--- config.mk ---
export PLATFORM = asap7
export DESIGN_NAME = display_scan_ctrl_flat
export DESIGN_NICKNAME = d
export VERILOG_FILES = /design/src/rtl/display_scan_ctrl_if.sv /design/src/rtl/display_scan_ctrl.sv /design/src/flat_wrapper.sv
export SDC_FILE = /design/constraint.sdc
export NUM_CORES = 1
export LEC_CHECK = 0
export ABC_AREA = 1
export BUFFER_PORTS_ARGS = -buffer_cell BUFx2_ASAP7_75t_R
export CELL_PAD_IN_SITES_DETAIL_PLACEMENT = 2
export CELL_PAD_IN_SITES_GLOBAL_PLACEMENT = 2
export CORE_AREA = 1.5 1.5 16.5 16.7
export CORNER = BC
export CTS_CLUSTER_SIZE = 8
export DETAILED_ROUTE_END_ITERATION = 12
export DIE_AREA = 0 0 18 18.2
export PLACE_DENSITY = 0.63
export SETUP_SLACK_MARGIN = 40.0
export SYNTH_ARGS = -nofsm -noshare
export SYNTH_HDL_FRONTEND = slang
export SYNTH_SLANG_ARGS = --single-unit
export TNS_END_PERCENT = 100
--- constraint.sdc ---
# times in ps, capacitances in fF
create_clock -name clk -period 220 [get_ports clk]
set_input_delay 44 -clock clk [delete_from_list [all_inputs] [get_ports clk]]
set_output_delay 44 -clock clk [all_outputs]
set_load 0.5 [all_outputs]
--- src/rtl/display_scan_ctrl_if.sv ---
// Frame producer link into the display scanner: symbols plus blink mask.
// Latency: n/a (wires only).
// Backpressure: frame_ready low while the scanner already holds a pending frame.
//   master: frame_valid, frame_data[11:0], blink_mask[3:0] out; frame_ready in
//   slave : the mirror image
interface display_scan_ctrl_if;
  logic        frame_valid;
  logic [11:0] frame_data;
  logic [3:0]  blink_mask;
  logic        frame_ready;

  modport master (
    output frame_valid,
    output frame_data,
    output blink_mask,
    input  frame_ready
  );

  modport slave (
    input  frame_valid,
    input  frame_data,
    input  blink_mask,
    output frame_ready
  );
endinterface

--- src/rtl/display_scan_ctrl.sv ---
// 4-digit 7-segment scan controller with double-buffered, tear-free frame updates and per-digit blink.
// Latency: outputs registered, 1 cycle; an accepted frame is shown from the next frame boundary.
// Backpressure: frame_ready = pending buffer empty; it reopens the cycle after a commit.
//   clk, rst_n          : clock, async active-low reset
//   enable              : 1 scans, 0 blanks the display and freezes all counters
//   frm (slave)         : frame_valid/frame_ready handshake, frame_data, blink_mask
//   sel_num, sel_pos    : symbol (4 = blank) and digit index for the segment decoder
//   anode_n             : active-low digit enables
//   frame_start         : one-cycle pulse on the edge sel_pos wraps to 0
module display_scan_ctrl #(
  parameter int REFRESH_DIV  = 50000,
  parameter int BLINK_FRAMES = 64
) (
  input  logic                       clk,
  input  logic                       rst_n,
  input  logic                       enable,
  display_scan_ctrl_if.slave         frm,
  output logic [2:0]                 sel_num,
  output logic [1:0]                 sel_pos,
  output logic [3:0]                 anode_n,
  output logic                       frame_start
);

  localparam int PW = (REFRESH_DIV  > 1) ? $clog2(REFRESH_DIV)  : 1;
  localparam int BW = (BLINK_FRAMES > 1) ? $clog2(BLINK_FRAMES) : 1;
  localparam logic [PW-1:0] PRESC_LAST = PW'(REFRESH_DIV - 1);
  localparam logic [BW-1:0] BLINK_LAST = BW'(BLINK_FRAMES - 1);
  localparam logic [2:0]    SYM_BLANK  = 3'd4;

  typedef struct packed {
    logic [3:0]  mask;
    logic [11:0] syms;
  } frame_t;

  localparam frame_t FRAME_BLANK = '{mask: 4'b0000, syms: 12'b100_100_100_100};

  // Scan / blink state
  logic [PW-1:0] presc_q, presc_d;
  logic [1:0]    pos_q, pos_d;
  logic [BW-1:0] bcnt_q, bcnt_d;
  logic          phase_q, phase_d;

  // Double buffer
  frame_t        act_q, act_d;
  frame_t        pend_q, pend_d;
  logic          pend_full_q, pend_full_d;

  // Output registers
  logic [3:0]    anode_n_q, anode_n_d;
  logic [2:0]    sel_num_q, sel_num_d;
  logic [1:0]    sel_pos_q, sel_pos_d;
  logic          frame_start_q, frame_start_d;

  logic          tc;
  logic          boundary;
  logic          commit;
  logic          accept;

  function automatic logic [2:0] sym_at(input logic [11:0] syms, input logic [1:0] p);
    logic [2:0] s;
    case (p)
      2'd0:    s = syms[2:0];
      2'd1:    s = syms[5:3];
      2'd2:    s = syms[8:6];
      default: s = syms[11:9];
    endcase
    return s;
  endfunction

  always_comb begin
    presc_d       = presc_q;
    pos_d         = pos_q;
    bcnt_d        = bcnt_q;
    phase_d       = phase_q;
    act_d         = act_q;
    pend_d        = pend_q;
    pend_full_d   = pend_full_q;
    anode_n_d     = 4'b1111;
    sel_num_d     = SYM_BLANK;
    sel_pos_d     = pos_q;
    frame_start_d = 1'b0;

    tc       = enable && (presc_q == PRESC_LAST);
    boundary = tc && (pos_q == 2'd3);

    if (enable) begin
      if (tc) begin
        presc_d = '0;
        pos_d   = pos_q + 2'd1;
      end else begin
        presc_d = presc_q + PW'(1);
      end
      if (boundary) begin
        if (bcnt_q == BLINK_LAST) begin
          bcnt_d  = '0;
          phase_d = ~phase_q;
        end else begin
          bcnt_d  = bcnt_q + BW'(1);
        end
      end
    end

    // While dark there is no tearing to avoid, so a pending frame lands at once.
    commit = pend_full_q && (boundary || !enable);
    // Accept is gated on an empty buffer, so it can never collide with a commit.
    accept = frm.frame_valid && !pend_full_q;

    if (commit) begin
      act_d       = pend_q;
      pend_full_d = 1'b0;
    end
    if (accept) begin
      pend_d      = '{mask: frm.blink_mask, syms: frm.frame_data};
      pend_full_d = 1'b1;
    end

    // Outputs are built from next-state values so the boundary edge already
    // shows digit 0 of the freshly committed frame in the new blink phase.
    sel_pos_d = pos_d;
    if (enable) begin
      anode_n_d     = ~(4'b0001 << pos_d);
      sel_num_d     = (phase_d && act_d.mask[pos_d]) ? SYM_BLANK : sym_at(act_d.syms, pos_d);
      frame_start_d = boundary;
    end
  end

  always_ff @(posedge clk or negedge rst_n) begin
    if (!rst_n) begin
      presc_q       <= '0;
      pos_q         <= 2'd0;
      bcnt_q        <= '0;
      phase_q       <= 1'b0;
      act_q         <= FRAME_BLANK;
      pend_q        <= FRAME_BLANK;
      pend_full_q   <= 1'b0;
      anode_n_q     <= 4'b1111;
      sel_num_q     <= SYM_BLANK;
      sel_pos_q     <= 2'd0;
      frame_start_q <= 1'b0;
    end else begin
      presc_q       <= presc_d;
      pos_q         <= pos_d;
      bcnt_q        <= bcnt_d;
      phase_q       <= phase_d;
      act_q         <= act_d;
      pend_q        <= pend_d;
      pend_full_q   <= pend_full_d;
      anode_n_q     <= anode_n_d;
      sel_num_q     <= sel_num_d;
      sel_pos_q     <= sel_pos_d;
      frame_start_q <= frame_start_d;
    end
  end

  assign frm.frame_ready = !pend_full_q;
  assign anode_n         = anode_n_q;
  assign sel_num         = sel_num_q;
  assign sel_pos         = sel_pos_q;
  assign frame_start     = frame_start_q;

endmodule
--- src/flat_wrapper.sv ---
// flat-port wrapper written by rule: the top's interface ports become plain ports
module display_scan_ctrl_flat 
#(
  parameter int REFRESH_DIV  = 50000,
  parameter int BLINK_FRAMES = 64
)
  (clk, rst_n, enable, sel_num, sel_pos, anode_n, frame_start, frm_frame_valid, frm_frame_data, frm_blink_mask, frm_frame_ready);
  display_scan_ctrl_if frm_i ();
  input  logic clk;
  input  logic rst_n;
  input  logic enable;
  output logic [2:0] sel_num;
  output logic [1:0] sel_pos;
  output logic [3:0] anode_n;
  output logic frame_start;
  input wire logic [$bits(frm_i.frame_valid)-1:0] frm_frame_valid;
  input wire logic [$bits(frm_i.frame_data)-1:0] frm_frame_data;
  input wire logic [$bits(frm_i.blink_mask)-1:0] frm_blink_mask;
  output wire logic [$bits(frm_i.frame_ready)-1:0] frm_frame_ready;
  assign frm_i.frame_valid = frm_frame_valid;
  assign frm_i.frame_data = frm_frame_data;
  assign frm_i.blink_mask = frm_blink_mask;
  assign frm_frame_ready = frm_i.frame_ready;
  display_scan_ctrl #(.REFRESH_DIV(REFRESH_DIV), .BLINK_FRAMES(BLINK_FRAMES)) u_core (.clk(clk), .rst_n(rst_n), .enable(enable), .frm(frm_i), .sel_num(sel_num), .sel_pos(sel_pos), .anode_n(anode_n), .frame_start(frame_start));
endmodule
==> flow_metrics.tcl <==
set metrics [dict create \
    syn_avg_cell_area_um2 0.142 \
    m2_length_um 547 \
    dr_wl_m4_um 48 \
    synthTopCellsByArea "DFFASRHQNx1 (45%), NOR2x1 (6.9%), NAND2x1 (6.2%)" \
    cpMostUsedCell "OAI21x1" \
    ys_ff_latch 66 \
    numCtsBuffers 9 \
    post-place-ws_ps -30.0 \
    die_x_um 18 \
    synth_top_area_cell "DFFASRHQNx1" \
    cp_num_buf_inv 3 \
    fin_cells 718 \
    cp_slowest_cell "DFFASRHQNx1" \
    ys_top_cells_by_count "DFFASRHQNx1 (66), INVx1 (58), NOR2x1 (44)" \
    clkLatencyLatePin_ps 48 \
    syn_area_um2 55.4 \
    syn_to_final_growth_pct 40.1 \
    synthFlopType "DFFASRHQNx1" \
    initial_core_util_pct 25.0 \
    ys_warn_count 1 \
    slowest_delay_ps 45 \
    core_area_um2 222 \
    synthArstFlopShare_pct 100 \
    tightest_slew_ps 52.0 \
    violations "setup timing" \
    n_antenna_cell 0 \
    cts.path.max_buffers 2 \
    max_clock_freq_ghz 4.16 \
    hpwlAfterDp_um 956 \
    path_cells "BUFx3 > AND2x4 > NAND2x2 > NOR2x2 > NAND2x1 > NOR2x1 > OAI21x1 > BUFx3 > NAND2x2 > INVx4 > OAI21x1 > NAND2x1 > OAI21x1 > NAND3x1" \
    setup_viol 8 \
    ys_types 30 \
    gr-total-overflow 0 \
    h-tree-depth 3 \
    total_power_uw 1540 \
    fillCellCount 1275 \
    gp_congestion 0.531 \
    clockRootBuffer "BUFx4" \
    setup_ws_ps -20.2 \
    hold_class "input pin to flop" \
    period_needed_ps 240 \
    ys_seq_area_share_pct 45.1 \
    rsz0062_at_grt "true" \
    path_class "flop to flop" \
    min_from "frm_frame_data[10]" \
    grt_pass1_vias 4197 \
    leakage_uw 0.0442 \
    critPathLaunchType "flop" \
    netlist_instances 390 \
    skew_ps 3.80 \
    cp_top_family "simple AND/OR/NAND/NOR gates" \
    synth_comb_area_leader "simple AND/OR/NAND/NOR gates" \
    synth-xor-area-share_pct 4.34 \
    max-slew-margin-rel_pct 83.7 \
    arrival_ps 274 \
    die_y_um 18.2 \
    finalMaxSlewViolations 0 \
    grt_start_max_net_pins 27 \
    synth_top_area_share_pct 45.1 \
    crit-reg2reg-launch "u_core.presc_q[12]$_DFFE_PN0P_" \
    drt-total-wl_um 1330 \
    ant_nets 0 \
    grt_first_pass_wirelength_um 2130 \
    die-area_um2 328 \
    io_pins 31 \
    power_density_mw_per_mm2 19800 \
    finalCritPeriodShare_pct 109 \
    port_buffers 30 \
    outcome "finished, violations left" \
    setup.worst_path.start "u_core.presc_q[12]$_DFFE_PN0P_" \
    cts_sinks 66 \
    std_cell_rows 55 \
    post-route-drc-count 0 \
    synth-compound-area-share_pct 15.2 \
    ctsHoldBuffers 0 \
    dp_cells 654 \
    end_kind "flop" \
    critPathRequiredTime_ps 254 \
    drv_cap 0 \
    initialDrtViolationCount 68 \
    top_layer_used "M5" \
    synth.most_common_cell "DFFASRHQNx1" \
    yosys.area_share.simple_pct 27.9 \
    synthAdderAreaFrac_pct 0 \
    grtUsageTotal_pct 5.11 \
    fin_util_pct 35.0 \
    drtPass1Iterations 2 \
    wl_m3_um 708 \
    drt-vias-per-instance 5.61 \
    cts_tree "built" \
    via_count 4027 \
    routedWlPerCell_um 1.85 \
    path_max_fanout 5 \
    whs_ps 5.75 \
    final_hold_viol_count 0 \
    ir_drop_uv 4430 \
    nets 623 \
    drive_above_1_share_pct 39.0 \
    clk_pin_slew_ps 19 \
]
[sequential cells by signal, summed over array words and instances, names as in the netlist]
signal              flops
u_core.pend_full_q      1
u_core.pend_q          16
u_core.bcnt_q           6
u_core.presc_q         16
u_core.phase_q          1
u_core.pos_q            2
u_core.anode_n          4
u_core.sel_num          3
u_core.frame_start      1
u_core.act_q           16
[through the flow]
stage | TNS (ps) | instance area (µm²)
finish | -105 | 77.7
detailed placement | -129 | 69.2
floorplan | -71.7 | 58.6
global placement | -107 | 69.2
CTS | -114 | 75.3
global route | -182 | 77.7
[where the power goes]
group          switching, µW  internal (µW)  leakage (µW)
Clock                    184            163       0.00138
Combinational            306            311        0.0353
Sequential              76.2            495       0.00751
[cell usage in the layout, fill, tap and decap left out, types with 14 or more instances in the layout]
master | netlist | layout
AND3x1 | 21 | 18
AO21x1 | 31 | 31
AOI21x1 | 20 | 20
BUFx2 | 9 | 31
BUFx3 | 2 | 96
BUFx6f | 0 | 21
DFFASRHQNx1 | 66 | 66
INVx1 | 58 | 47
NAND2x1 | 39 | 33
NOR2x1 | 44 | 41
OAI21x1 | 25 | 25
TIEHIx1 | 1 | 66
XOR2x2 | 14 | 14
[area by class of cell]
type                            count  area [µm²]  share of cell area, %
Clock buffer                       11        1.33                   1.71
Clock inverter                      5       0.423                  0.544
Inverter                           64        3.19                   4.11
Multi-Input combinational cell    247        27.6                   35.6
Sequential cell                    66        25.0                   32.2
Tap cell                          110        3.21                   4.13
Tie cell                           66        2.89                   3.72
Timing Repair Buffer              149        14.0                   18.0
[path summary, 6_finish.rpt]
| kind | cells after the start | slack (ps) | endpoint |
|---|---|---|---|
| max | 14 | -20 | u_core.sel_num[2]$_DFF_PN1_ |
| min | 2 | 6 | u_core.pend_q[10]$_DFFE_PN0P_ |
| max reg2reg | 14 | -20 | u_core.sel_num[2]$_DFF_PN1_ |
| min reg2reg | 2 | 49 | u_core.act_q[8]$_DFF_PN1_ |
| max in group asynchronous | 2 | 170 | u_core.anode_n[2]$_DFF_PN1_ |
| min in group asynchronous | 2 | 14 | u_core.act_q[4]$_DFF_PN0_ |
[cell families (layout without fill, tap and decap cells)]
kind of cell / Yosys count / in the layout
AND/OR/NAND/NOR: 152 / 152
XOR/XNOR: 15 / 15
flip-flops: 66 / 66
other: 1 / 66
AO/OA/AOI/OAI: 80 / 80
buffers and inverters: 76 / 229
[routing by layer]
layer  global-route usage [%]  vias up
M1                          -     1597
M2                       10.8     2318
M3                       11.2       85
M4                       1.56       27
M5                       1.11        0
M6                          0        0
M7                          0        -
[repair_timing]
action | CTS | global route
setup buffers | 28 | 16
endpoints found under the setup margin | 42 | 46
gates resized for setup | 35 | 16
gates cloned | 2 | 2
pin swaps | 32 | 41
[worst reg2reg max path: cells and delay by family (launching register included)]
family	cells	stage delay, ps
AO/OA/AOI/OAI	3	36
buffers and inverters	3	47
flip-flops	1	45
AND/OR/NAND/NOR	8	98
(Power assumes the default switching activity.)
